## src/rtl/bank_match_sched.sv

```systemverilog
// -----------------------------------------------------------------------------
// bank_match_sched
//
// Sequencing controller for the shared four-bank field comparator. Four
// requesters each present a key. One requester is granted round-robin, and its
// key is latched. The 2-bit bank select then walks banks 0..3, and each
// selected bank field is compared against the latched key. When the walk ends,
// the block pulses `done` and reports the match results.
//
// Ports:
//   clk        rising-edge clock
//   rst        synchronous active-high reset
//   req[3:0]   per-requester request, held until done (dropping it aborts)
//   key        requester i key at [i*W +: W], sampled once at grant
//   bank_data  field of the bank addressed by bank_sel (same-cycle datapath)
//   bank_sel   registered bank select driven to the datapath mux
//   grant      one-hot grant, high through SCAN and DONE
//   busy       high in SCAN and DONE
//   done       one-cycle completion pulse
//   hit        any bank matched (valid with done)
//   hit_vec    per-bank match vector (valid with done)
//   hit_bank   lowest matching bank, 0 if none (valid with done)
//
// Build option:
//   BMS_EARLY_EXIT_EN  when defined, the scan ends on the first matching bank.
//                      When undefined, all four banks are always scanned.
// -----------------------------------------------------------------------------
module bank_match_sched #(
  parameter int W = 8
) (
  input  logic           clk,
  input  logic           rst,
  input  logic [3:0]     req,
  input  logic [4*W-1:0] key,
  input  logic [W-1:0]   bank_data,
  output logic [1:0]     bank_sel,
  output logic [3:0]     grant,
  output logic           busy,
  output logic           done,
  output logic           hit,
  output logic [3:0]     hit_vec,
  output logic [1:0]     hit_bank
);

  typedef enum logic [1:0] {
    IDLE = 2'd0,
    SCAN = 2'd1,
    DONE = 2'd2
  } state_t;

  state_t       state_q, state_d;
  logic [1:0]   bank_sel_q, bank_sel_d;
  logic [3:0]   grant_q, grant_d;
  logic         busy_q, busy_d;
  logic         done_q, done_d;
  logic         hit_q, hit_d;
  logic [3:0]   hit_vec_q, hit_vec_d;
  logic [1:0]   hit_bank_q, hit_bank_d;
  logic [1:0]   last_q, last_d;
  logic [W-1:0] key_q, key_d;

  // Unpacked view of the key bus, and the request vector rotated so that
  // rot_req[i] belongs to requester (last + 1 + i) mod 4.
  logic [W-1:0] key_arr [4];
  logic [3:0]   rot_req;

  generate
    for (genvar gi = 0; gi < 4; gi++) begin : g_req
      assign key_arr[gi] = key[gi*W +: W];
      assign rot_req[gi] = req[last_q + 2'(gi + 1)];
    end
  endgenerate

  // The first set bit of the rotated vector is the round-robin winner.
  logic       pick_valid;
  logic [1:0] pick_idx;

  always_comb begin
    pick_valid = 1'b0;
    pick_idx   = 2'd0;
    for (int i = 3; i >= 0; i--) begin
      if (rot_req[i]) begin
        pick_valid = 1'b1;
        pick_idx   = last_q + 2'(i + 1);
      end
    end
  end

  function automatic logic [1:0] lowest_set(input logic [3:0] v);
    logic [1:0] r;
    r = 2'd0;
    for (int b = 3; b >= 0; b--) begin
      if (v[b]) r = 2'(b);
    end
    return r;
  endfunction

  logic owner_req;
  logic match;
  logic scan_end;

  assign owner_req = |(req & grant_q);
  assign match     = (bank_data == key_q);

  always_comb begin
    state_d    = state_q;
    bank_sel_d = bank_sel_q;
    grant_d    = grant_q;
    busy_d     = busy_q;
    done_d     = 1'b0;
    hit_d      = hit_q;
    hit_vec_d  = hit_vec_q;
    hit_bank_d = hit_bank_q;
    last_d     = last_q;
    key_d      = key_q;
    scan_end   = 1'b0;

    case (state_q)
      IDLE: begin
        if (pick_valid) begin
          key_d      = key_arr[pick_idx];
          grant_d    = 4'b0001 << pick_idx;
          last_d     = pick_idx;
          hit_vec_d  = 4'b0000;
          hit_d      = 1'b0;
          hit_bank_d = 2'd0;
          bank_sel_d = 2'd0;
          busy_d     = 1'b1;
          state_d    = SCAN;
        end
      end

      SCAN: begin
        if (!owner_req) begin
          // Abort: the owner dropped its request. Leave without a done pulse.
          // The round-robin pointer keeps the aborted index.
          state_d    = IDLE;
          grant_d    = 4'b0000;
          busy_d     = 1'b0;
          bank_sel_d = 2'd0;
          hit_vec_d  = 4'b0000;
        end else begin
          hit_vec_d[bank_sel_q] = match;
`ifdef BMS_EARLY_EXIT_EN
          scan_end = match || (bank_sel_q == 2'd3);
`else
          scan_end = (bank_sel_q == 2'd3);
`endif
          if (scan_end) begin
            // Summaries come from the vector including this cycle's compare,
            // so they are already valid when done rises.
            state_d    = DONE;
            done_d     = 1'b1;
            hit_d      = |hit_vec_d;
            hit_bank_d = lowest_set(hit_vec_d);
          end else begin
            bank_sel_d = bank_sel_q + 2'd1;
          end
        end
      end

      DONE: begin
        state_d    = IDLE;
        grant_d    = 4'b0000;
        busy_d     = 1'b0;
        bank_sel_d = 2'd0;
      end

      default: begin
        state_d    = IDLE;
        grant_d    = 4'b0000;
        busy_d     = 1'b0;
        bank_sel_d = 2'd0;
      end
    endcase
  end

  always_ff @(posedge clk) begin
    if (rst) begin
      state_q    <= IDLE;
      bank_sel_q <= 2'd0;
      grant_q    <= 4'b0000;
      busy_q     <= 1'b0;
      done_q     <= 1'b0;
      hit_q      <= 1'b0;
      hit_vec_q  <= 4'b0000;
      hit_bank_q <= 2'd0;
      last_q     <= 2'd3;
      key_q      <= '0;
    end else begin
      state_q    <= state_d;
      bank_sel_q <= bank_sel_d;
      grant_q    <= grant_d;
      busy_q     <= busy_d;
      done_q     <= done_d;
      hit_q      <= hit_d;
      hit_vec_q  <= hit_vec_d;
      hit_bank_q <= hit_bank_d;
      last_q     <= last_d;
      key_q      <= key_d;
    end
  end

  assign bank_sel = bank_sel_q;
  assign grant    = grant_q;
  assign busy     = busy_q;
  assign done     = done_q;
  assign hit      = hit_q;
  assign hit_vec  = hit_vec_q;
  assign hit_bank = hit_bank_q;

endmodule

```

## config.mk

```make
export PLATFORM = asap7
export DESIGN_NAME = bank_match_sched
export DESIGN_NICKNAME = d
export VERILOG_FILES = /design/src/rtl/bank_match_sched.sv
export SDC_FILE = /design/constraint.sdc
export NUM_CORES = 1
export LEC_CHECK = 0
export BUFFER_PORTS_ARGS = -buffer_cell BUFx4_ASAP7_75t_R
export CORE_MARGIN = 1.2
export CORE_UTILIZATION = 53
export CORNER = TC
export DETAILED_ROUTE_END_ITERATION = 10
export PLACE_DENSITY = 0.8
export SETUP_SLACK_MARGIN = 50.0
export SLEW_MARGIN = 10
export SYNTH_ARGS = -nofsm -noshare
export SYNTH_HDL_FRONTEND = slang
export SYNTH_SLANG_ARGS = --single-unit
```

## constraint.sdc

```tcl
# times in ps, capacitances in fF
create_clock -name clk -period 310 [get_ports clk]
set_input_delay 0 -clock clk [delete_from_list [all_inputs] [get_ports clk]]
set_output_delay 0 -clock clk [all_outputs]
set_load 1 [all_outputs]
```

# After elaboration in Yosys (flattened, before gate mapping)
# Index checks and enable logic that the tools add are counted.
[op_classes] reduce_logical=12 mux=51 n_lt_le_gt_ge=7 shifts=1 bitwise=4 addsub=4 n_eq_ne=9
[op_table] op="$mux 2" count=16
[op_table] op="$bmux 8 s2" count=1
[op_table] op="$mux 4" count=4
[op_table] op="$mux 8" count=2
[op_table] op="$pmux 4 s2" count=2
[op_table] op="$lt 2x3->1 const B" count=5
[op_table] op="$mux 1" count=15
[op_table] op="$pmux 2 s2" count=3
[op_table] op="$reduce_and 2->1" count=5
[op_table] op="$bmux 1 s2" count=4
[op_table] op="$eq 8x8->1" count=1
[op_table] op="$ne 2x2->1 const B" count=4
[op_table] op="$reduce_or 4->1" count=2
[op_table] op="$ne 3x3->1 const B" count=2
[op_table] op="$add 2x1->2 const B" count=2
[op_table] op="$add 2x2->2 const B" count=2
[op_table] op="$and 4x4->4" count=1
[op_table] op="$bwmux 4" count=1
[op_table] op="$pmux 1 s2" count=2
[op_table] op="$reduce_and 4->1" count=1
[op_table] op="$shl 1x2->4 const A" count=1
[op_table] op="$ge 3x3->1 const B" count=1
[op_table] op="$not 2->3" count=1
[op_table] op="$reduce_or 3->1" count=1
[op_table] op="8 further kinds" count=9
[word_totals] ff_bits=27 wordCells=98

# Depth between registers and ports, before layout
# Gate-level depths: netlist (run 1).
[depth] word_depth=12 mapped_depth=7 mapped_depth_nobuf=6

# Least setup slack after synthesis (run 1)
# No wires, ideal clock.
[synth_path] kind="reg-to-reg" from="register last_q[0]" to="register key_q[0]" path_slack_ps=51.5 stages_incl_launch_ff=7 period_less_slack_ps=258.5 path_buffers=1 t_arrival_ps=238.3 path_cell_list="DFFHQNx1 -> AND3x1 -> AO211x2 -> BUFx2 -> AND3x1 -> OR4x1 -> AND3x2"
[synth_via] elab_chain_cells=10 elab_cells_between_ends=24 classes_between="add/sub (3); mux (19); bitwise (1); reduce/logical (1)"
[synth_lines] element="start: declaration" line_no="59" source="logic [1:0] last_q, last_d;"
[synth_lines] element="start signal: assignment" line_no="199" source="last_q <= last_d;"
[synth_lines] element="$add 2x2->2 / $bmux 1 s2 (equally long branches)" line_no="70, 84"
[synth_lines] element="$bmux 1 s2 / $mux 1 (equally long branches)" line_no="70" source="assign rot_req[gi] = req[last_q + 2'(gi + 1)];"
[synth_lines] element="$mux 1 (implied by the code) / $mux 2 (equally long branches)" line_no="70, 82"
[synth_lines] element="$mux 2 (3 in a row)" line_no="82" source="if (rot_req[i]) begin"
[synth_lines] element="$not 2->3 (implied by the code)" line_no="121" source="key_d = key_arr[pick_idx];"
[synth_lines] element="$bmux 8 s2" line_no="121"
[synth_lines] element="$mux 8 (implied by the code) (2 in a row)" line_no="121"
[synth_lines] element="end signal: assignment" line_no="200" source="key_q <= key_d;"
[synth_lines] element="end: declaration" line_no="60" source="logic [W-1:0] key_q, key_d;"
# Parallel ways exist; a longest one is shown, timed or not. The select of a mux whose other input is x is not followed.
# A chain may end at the register's enable or synchronous reset.

# Worst setup path after layout (run 1)
[layout_path] from="register last_q[1]" to="register key_q[2]"
# Same word-level chain as after synthesis.

==> results.md, run 1 <==
- Total track usage: 8.415%
- Syn_nets: 261
- Cells after DPL: 317
- Vias/cell: 6.762
- Synth unique cells: 31
- DIE AREA: approximately 90 sq um
- GPL Wtd Cong: about 0.52
- Final nets: around 340
- PortBufs: 60
- Starting Density: between 50% and 60%
- Root Buffer: BUFx2
- Pin count of the biggest net entering global routing: 23
- Slew Viols, Final: 0
- CTS clk-pin slew, worst paths: approximately 46 ps
- Highest Signal Layer: M5
- TritonCTS Buffers: 3
- Minimum clock period after layout: approximately 270 ps
- Chip width: about 9.4 microns
- Fill count: roughly 270
- Final hold violations: 0
- Final clock skew: a little over 5 ps
- Final Util: about three quarters
- LEAKAGE: 0.03379 uW
- Post-Syn Area: about 26 sq um
- Worst endpoint data arrival time: 328 ps
- Max Fclk: approximately 3700 MHz
- Place WS: a little under 30 ps
- Max-Slew Margin vs Limit: about two thirds
- Post-Synthesis Cells: 215
- Htree depth: 1
- First-pass GRT wire length: 970 microns
- Core area: approximately 47 sq um
- Area grow syn2layout: 36.10%
- Vias in the first global route: about 2100
- N_diodes: 0
- Measured slew at the worst slew-check pin: approximately 110 ps
- Worst Path Max Fanout: 9
- DR DRC count: 0
- Drt wl/cell: 1.844 microns
- Status: finished clean
- CP Class: flip-flop to flip-flop
- Part of the cycle the worst path needs: between 80% and 90%
- Synth warn: 1
- Power per cell area: between 8000 and 9000 nW/um^2
- Skew-Pair Late Insertion Delay: 51 ps
- Hold Slack: around 14 ps
- DRT iter0 DRCs: between 40 and 50
- Clk sinks: 27
- Io pins: 61
- Critical Path Sink Type: flip-flop
- Post-synthesis register bit count: 27
- WL M4: approximately 60 microns
- M3 wire length: between 200 and 300 microns
- Sequential share of the synthesized area: a little under a third
- M2 wire length: between 200 and 250 microns
- Total Wirelength: between 600 and 700 microns
- Non-Filler Instances: 340
- Avg Inst Size Synth: 0.1212 sq um
- Layout cell share with drive strength beyond 1: about 52%
- Max_cap viols: 0
- RSZ-0062 raised after global routing: yes
- Routed Antenna Nets: 0
- Total vias in the final route: 2299
- CTS Buffer Depth: 2
- Critical Path RT: between 300 and 400 ps
- Row count: 25
- Die H: approximately 9.4 microns
- Maximum vdd ir drop: 2.839 mV
- Setup Viol. Count Final: 0
- Drt first pass iters: 4
- CTS tree: done
- Final worst slack: roughly 40 ps
- Setup TNS: 0 ps
- Startpoint Class: flip-flop
- Global route total overflow: 0
- Placed wire-length estimate: about 450 microns
- Worst Hold Class: input pin to flip-flop
==> final timing paths <==
| path | from | endpoint | slack, ps | cells after the start |
|---|---|---|---|---|
| worst min-delay path | key[19] | key_q[3]$_SDFFE_PP0P_ | 14 | 4 |
| worst max-delay path | last_q[1]$_SDFFE_PP1P_ | key_q[2]$_SDFFE_PP0P_ | 40 | 7 |
| worst min register to register | grant[3]$_SDFFE_PP0P_ | grant[3]$_SDFFE_PP0P_ | 51 | 1 |
| worst max register to register | last_q[1]$_SDFFE_PP1P_ | key_q[2]$_SDFFE_PP0P_ | 40 | 7 |
==> metal layers <==
layer	vias to the layer above	global-route usage (%)
M3	182	15.30
M7	-	0
M6	0	0
M2	1168	19.41
M4	49	2.361
M5	0	3.998
M1	900	-
==> layout make-up <==
cell class	instances	area (sq um)	share of cell area [%]
repair buffers	80	7.990	22.53
multi-input cells	156	16.78	47.33
well taps	50	1.458	4.112
flip-flops and latches	27	7.873	22.20
inverters	23	1.064	3.002
clock buffers	4	0.2916	0.8224
==> state kept, by name, summed over array words and instances (netlist names) <==
signal and flops:
busy 1, hit_vec 4, bank_sel 2, grant 4, hit_bank 2, done 1
key_q 8, last_q 2, state_q 2, hit 1
==> report_power, final <==
part,internal [uW],switching (uW)
Combinational,70.0,49.2
Clock,13.3,30.8
Sequential,114,7.59
==> layout by cell type (no fill, tap or decap) <==
master    synthesis  routed
AND2x2           25      24
AND2x4            0       1
AND3x1           22      21
AND3x2            8       8
AND3x4            0       1
AND4x1            2       2
AND5x2            1       1
AO211x2           1       3
AO21x1            5       4
AO21x2            0       1
AO221x1           3       3
AO22x1            2       2
AO32x1            3       3
AOI211x1          1       1
AOI21x1           4       4
BUFx2             6       8
BUFx3             3      13
BUFx4             0      60
BUFx6f            2       3
DFFHQNx1         27      27
INVx1            19      19
INVx2             4       4
NAND2x1          13      13
NAND3x1           1       1
NOR2x1            8       8
OA211x2           3       3
OA21x2           15      15
OAI21x1           6       6
OAI22x1           3       3
OR2x2             3       3
OR3x1             2       2
OR4x1            14      14
OR5x1             1       1
XOR2x1            4       4
XOR2x2            4       4
==> cells in the mapped netlist, drive strengths merged <==
library cell	number	area, sq um
AO21	5	0.4374
AO211	1	0.2333
AOI211	1	0.1750
OR2	3	0.2624
OR5	1	0.1166
OA211	3	0.3499
NAND3	1	0.1604
AO221	3	0.4374
NAND2	13	1.137
OA21	15	1.531
DFFHQN	27	7.873
AND5	1	0.2916
OR3	2	0.1750
OAI22	3	0.4374
NOR2	8	0.6998
AOI21	4	0.4666
OAI21	6	0.6998
AND4	2	0.2041
AO32	3	0.3499
XOR2	8	1.341
AND3	30	2.741
AO22	2	0.2624
INV	23	1.064
AND2	25	2.187
BUF	11	0.9914
OR4	14	1.429
==> cell families after synthesis <==
logic type / Yosys count / share of synthesized area, %
AOI/OAI and AO/OA: 46 / 20.65
xor gates and xnor gates: 8 / 5.148
buffers and inverters: 34 / 7.890
DFF: 27 / 30.22
and+or+nand+nor: 100 / 36.09
==> worst max-delay path, stage by stage, from the launching register on <==
cell	delay, ps
DFFHQNx1	75
AOI21x1	29
AOI211x1	37
BUFx6f	33
AND2x2	21
OA21x2	23
OR4x1	37
AND3x2	19
==> metrics by stage <==
step / area (sq um) / power (uW)
after CTS: 34.98 / 279.8
after detailed placement: 32.91 / 226.7
after global placement: 32.91 / 226.0
after global routing: 35.46 / 292.3
final: 35.46 / 284.5
after floorplan: 26.05 / 203.2
==> timing repair <==
action,in CTS,in global routing
endpoints found under the setup margin,9,10
gates cloned,2,1
endpoints found under the hold margin,11,0
setup buffers,9,4
hold buffers,3,0
pin swaps,3,8
resized for setup,5,1
No activity file was read; power rests on OpenSTA's default activity.
==> run 2: changes to the inputs <==
Settings changed: CELL_PAD_IN_SITES_DETAIL_PLACEMENT from default to 1, CELL_PAD_IN_SITES_GLOBAL_PLACEMENT from default to 1, CORE_UTILIZATION 53 to 40.
==> run 2 against run 1 <==
Against the previous run:
- clock power grew 27%
- sequential power about the same
- flip-flop and latch count is the same
- setup slack lost 0.31 ps
- first-iteration DRC count down 16%
==> results.md, run 2 (same netlist as run 1, synthesis figures left out) <==
- Switching share of power: 29.96%
- PnR Total Power: around 290 uW
- Cells after DPL: roughly 330
- Vias in the first global route: 2199
- Final clock skew: between 6 and 7 ps
- Critical Path Sink Type: flip-flop
- CTS tree: done
- Max_cap viols: 0
- Pin count of the biggest net entering global routing: 21
- Final nets: around 330
- Final Util: between 50% and 60%
- Htree depth: 1
- DRT iter0 DRCs: 37
- Part of the cycle the worst path needs: between 80% and 90%
- First-pass GRT wire length: ~1000 microns
- M3 wire length: just under 300 microns
- Drt wl/cell: around 1.9 microns
- Critical Path RT: between 300 and 400 ps
- Worst endpoint data arrival time: ~310 ps
- Placed wire-length estimate: just under 500 microns
- Maximum vdd ir drop: just over 2 mV
- M2 wire length: approximately 260 microns
- Root Buffer: BUFx2
- Max-Slew Margin vs Limit: about two thirds
- Total track usage: 7.280%
- Non-Filler Instances: around 340
- Combinational power share: a little under two fifths
- Minimum clock period after layout: 270.3 ps
- Critical path startpoint: last_q[0]$_SDFFE_PP1P_
- CTS Buffer Depth: 2
- RSZ-0062 raised after global routing: yes
- Status: finished clean
- Measured slew at the worst slew-check pin: slightly above 100 ps
- Area grow syn2layout: 33.75%
- Startpoint Class: flip-flop
- Max Fclk: approximately 3700 MHz
- Worst Hold Class: input pin to flip-flop
- Starting Density: between 40% and 50%
- P_int: ~200 uW
- TritonCTS Buffers: 3
- Skew-Pair Late Insertion Delay: ~54 ps
- Register with the most flip-flops: key_q
- R2R Path Start: last_q[0]$_SDFFE_PP1P_
- Global route total overflow: 0
- Chip width: around 10 microns
- Most frequent cells in the layout: 60 x BUFx4, 27 x DFFHQNx1, 24 x AND2x2
- Slew Viols, Final: 0
- Power per cell area: roughly 8300 nW/um^2
- LEAKAGE: 0.03276 uW
- Max FFs per register: 8
- WL M4: around 38 microns
- Setup TNS: 0 ps
- Die H: between 10 and 15 microns
- Highest Signal Layer: M5
- Worst Path Max Fanout: 17
- Layout cell share with drive strength beyond 1: between 50% and 60%
- Vias/cell: between 6 and 7
- CP Class: flip-flop to flip-flop
- Seq pwr share: between 40% and 50%
- DR DRC count: 0
- Commonest non-fill, non-tap cell in the layout: BUFx4
- Core area: about 63 sq um
- Drt first pass iters: 3
- Psw: approximately 86 uW
- Hold Slack: about 9 ps
- Hold Path Origin: rst
- Clk sinks: 27
- PortBufs: 60
- DIE AREA: between 100 and 150 sq um
- Total vias in the final route: 2154
- Routed Antenna Nets: 0
- Total Wirelength: ~630 microns
- Clk network pwr share: 19.5%
- CTS clk-pin slew, worst paths: around 50 ps
- Io pins: between 60 and 70
- Final hold violations: 0
- Row count: 29
- GPL Wtd Cong: roughly 0.56
- Setup Viol. Count Final: 0
- N_diodes: 0
==> run 2: power by group through the flow <==
stage                     registers, uW  clock network (uW)  logic [uW]
after floorplan                     125                   0        78.1
after global placement              126                   0        99.9
after detailed placement            127                   0         101
after CTS                           122                56.1         109
after global routing                122                58.9         115
final                               122                56.0         110
==> run 2: final timing paths <==
kind	end	slack, ps	cells past startpoint
setup / recovery	key_q[6]$_SDFFE_PP0P_	40	7
hold / removal	grant[2]$_SDFFE_PP0P_	9	5
setup reg to reg	key_q[6]$_SDFFE_PP0P_	40	7
hold reg to reg	grant[3]$_SDFFE_PP0P_	51	1
==> run 2: metrics by stage <==
| stage | instance area (sq um) | setup slack, ps |
|---|---|---|
| finish | 34.85 | 39.70 |
| global route | 34.85 | 30.82 |
| CTS | 34.70 | 46.57 |
| detailed placement | 33.14 | 26.66 |
| global placement | 33.14 | 26.83 |
| floorplan | 26.05 | 51.53 |
==> run 2: per-layer routing <==
metal	vias to the layer above	track usage, %
M2	1132	15.50
M1	879	-
M6	0	0
M4	38	2.338
M7	-	0
M5	0	3.259
M3	105	14.39
==> run 2: worst max-delay path, stage by stage, from the launching register on <==
cell and delay [ps]:
DFFHQNx1 76, BUFx3 29, AO221x1 35, AOI21x1 16
BUFx6f 26, AND3x1 27, OR4x1 18, AND3x2 27
==> run 2: cell type report <==
cell class	count	area, sq um
Tap cell	58	1.691
Inverter	23	1.064
Timing Repair Buffer	72	7.246
Multi-Input combinational cell	155	16.55
Clock buffer	4	0.4228
Sequential cell	27	7.873
Fill cell	473	27.73
==> run 2: what timing repair did <==
action | in CTS | in global routing
gates resized for setup | 5 | 1
gates cloned | 1 | 0
setup buffers | 5 | 1
pin swaps | 2 | 2
hold buffers | 3 | 0
endpoints found under the setup margin | 8 | 12
endpoints found under the hold margin | 11 | 0
==> run 3: changes to the inputs <==
Settings changed: CORE_ASPECT_RATIO from default to 1.4.
==> run 3 against run 2 <==
Against the previous run:
- cell area rose by 3.4%
- die area increased by 0.49%
- first-iteration DRC count up 120%
- power is 9.0% higher
- register-to-register slack is essentially flat
- flip-flop and latch count unchanged
- setup slack got worse by 0.87 ps
- sequential power barely moved
- maximum frequency fell by 0.32%
==> results.md, run 3 (same netlist as run 1, synthesis figures left out) <==
- Status: finished clean
- Total Wirelength: ~660 microns
- Drt first pass iters: 2
- Minimum clock period after layout: 271.2 ps
- Worst-case reg-to-reg path depth: 7
- Commonest non-fill, non-tap cell in the layout: BUFx4
- Worst Path Max Fanout: 7
- Placed wire-length estimate: roughly 500 microns
- R2R Path Start: last_q[0]$_SDFFE_PP1P_
- Vias/cell: around 6.1
- Slew Viols, Final: 0
- Total vias in the final route: around 2200
- Layout cell share with drive strength beyond 1: a little over 50%
- Max_cap viols: 0
- Starting Density: 42.05%
- Hold Path Origin: rst
- CP bufs+invs: 1
- CTS Buffer Depth: 2
- Pin count of the biggest net entering global routing: 30
- Io pins: 61
- Max-Slew Margin vs Limit: about two thirds
- Most frequent cells in the layout: 60 x BUFx4, 27 x DFFHQNx1, 22 x AND2x2
- CP Cell Sequence: AND3x4 > BUFx3 > AO211x2 > AND2x2 > OA21x2 > OR4x1 > AND3x2
- DIE AREA: between 100 and 150 sq um
- Worst endpoint data arrival time: 325 ps
- CTS clk-pin slew, worst paths: slightly above 50 ps
- Worst path slowest cell: DFFHQNx1
- Root Buffer: BUFx2
- Power per cell area: between 8000 and 9000 nW/um^2
- Critical path's top delay family: simple AND/OR/NAND/NOR gates
- GR peak layer: M3
- CP Capture Point: key_q[2]$_SDFFE_PP0P_
- Vias in the first global route: 2268
- Register with the most flip-flops: key_q
- Max Fclk: roughly 3700 MHz
- DR DRC count: 0
- Clk sinks: 27
- Final nets: between 300 and 400
- Max FFs per register: 8
- M4 Resource Use GR: under 10%
- Maximum vdd ir drop: ~2.7 mV
- CTS tree: done
- R2R setup slack: between 30 and 40 ps
- Critical Path Max Stage Delay: between 70 and 80 ps
- CP Class: flip-flop to flip-flop
- LEAKAGE: about 0.034 uW
- Crit path depth: 7
- Critical path startpoint: last_q[0]$_SDFFE_PP1P_
- Area grow syn2layout: 38.28%
- GPL Wtd Cong: a little over 0.5
- Critical Path Sink Type: flip-flop
- Chip width: a little over 9 microns
- Global route total overflow: 0
- Worst r2r dst: key_q[2]$_SDFFE_PP0P_
- Total track usage: around 7.4%
- Row count: 34
- Htree depth: 1
- M3 Use GR: between 15 and 20%
- Final Util: between 50% and 60%
- Drt wl/cell: 1.848 microns
- Measured slew at the worst slew-check pin: 101.8 ps
- Die H: about 12 microns
- N_diodes: 0
- PortBufs: 60
- Skew-Pair Late Insertion Delay: approximately 54 ps
- Core area: slightly above 60 sq um
- Startpoint Class: flip-flop
- Critical Path RT: 364 ps
- Routed Antenna Nets: 0
- Final clock skew: 7.199 ps
- First-pass GRT wire length: between 1000 and 1500 microns
- TritonCTS Buffers: 3
- GR M2 Demand/Resource: ~14%
- Setup TNS: 0 ps
- Setup Viol. Count Final: 0
- Worst Hold Class: input pin to flip-flop
- DRT iter0 DRCs: between 80 and 90
- RSZ-0062 raised after global routing: yes
- Final hold violations: 0
- Part of the cycle the worst path needs: between 80% and 90%
-- run 3: changes by cell type in the layout (fill, tap and decap cells not counted) --
cell    delta
BUFx2      -1
AND2x4     +2
BUFx24     +1
AND2x2     -2
BUFx3      +7
BUFx10     -1
-- run 3: worst min-delay path by stage --
stage	endpoint	cells past startpoint
after CTS	hit_vec[3]$_SDFFE_PP0P_	4
final	hit_vec[3]$_SDFFE_PP0P_	4
after floorplan	done$_SDFF_PP0_	2
after detailed placement	hit_vec[3]$_SDFFE_PP0P_	2
after global routing	hit_vec[3]$_SDFFE_PP0P_	4
after global placement	state_q[0]$_SDFFE_PP0P_	2
-- run 3: per-layer routing --
metal | wire length [microns] | vias to the layer above
M7 | 0 | -
M6 | 0 | 0
M5 | 46 | 0
M4 | 24 | 39
M3 | 346 | 88
M2 | 240 | 1149
M1 | - | 891
-- run 3: what timing repair did --
| action | CTS | global route |
|---|---|---|
| pin swaps | 10 | 5 |
| gates cloned | 1 | 0 |
| setup endpoints to repair | 10 | 10 |
| endpoints found under the hold margin | 11 | 0 |
| hold buffers | 2 | 0 |
| resized for setup | 3 | 4 |
| setup buffers | 9 | 5 |
-- run 3: final cells by class --
class                   instances  area, sq um
well taps                      68        1.983
inverters                      23        1.064
fillers                       487        25.94
multi-input cells             155        16.66
flip-flops and latches         27        7.873
repair buffers                 78        7.786
clock buffers                   4       0.6561
-- run 3: worst min-delay path: stages --
cell	delay (ps)
BUFx2	13
BUFx4	24
BUFx2	33
AOI21x1	13
-- run 3: report_power, final --
part,total [uW],switching [uW],internal [uW]
combinational,117,48.0,69.0
clock,75.1,33.1,42.0
sequential,121,7.58,114
-- run 3: metrics by stage --
stage          setup WS [ps]  hold slack [ps]  total power, uW  cell area [sq um]  instances
5_1_grt                29.51            9.063            322.3              36.03        355
3_3_place_gp           38.50            32.97            225.9              33.34        334
6_report               38.83            8.092            313.4              36.03        355
3_5_place_dp           35.08            33.75            226.7              33.34        334
4_1_cts                41.67            7.359            309.4              35.36        350
2_1_floorplan          51.53            14.39            203.2              26.05        215
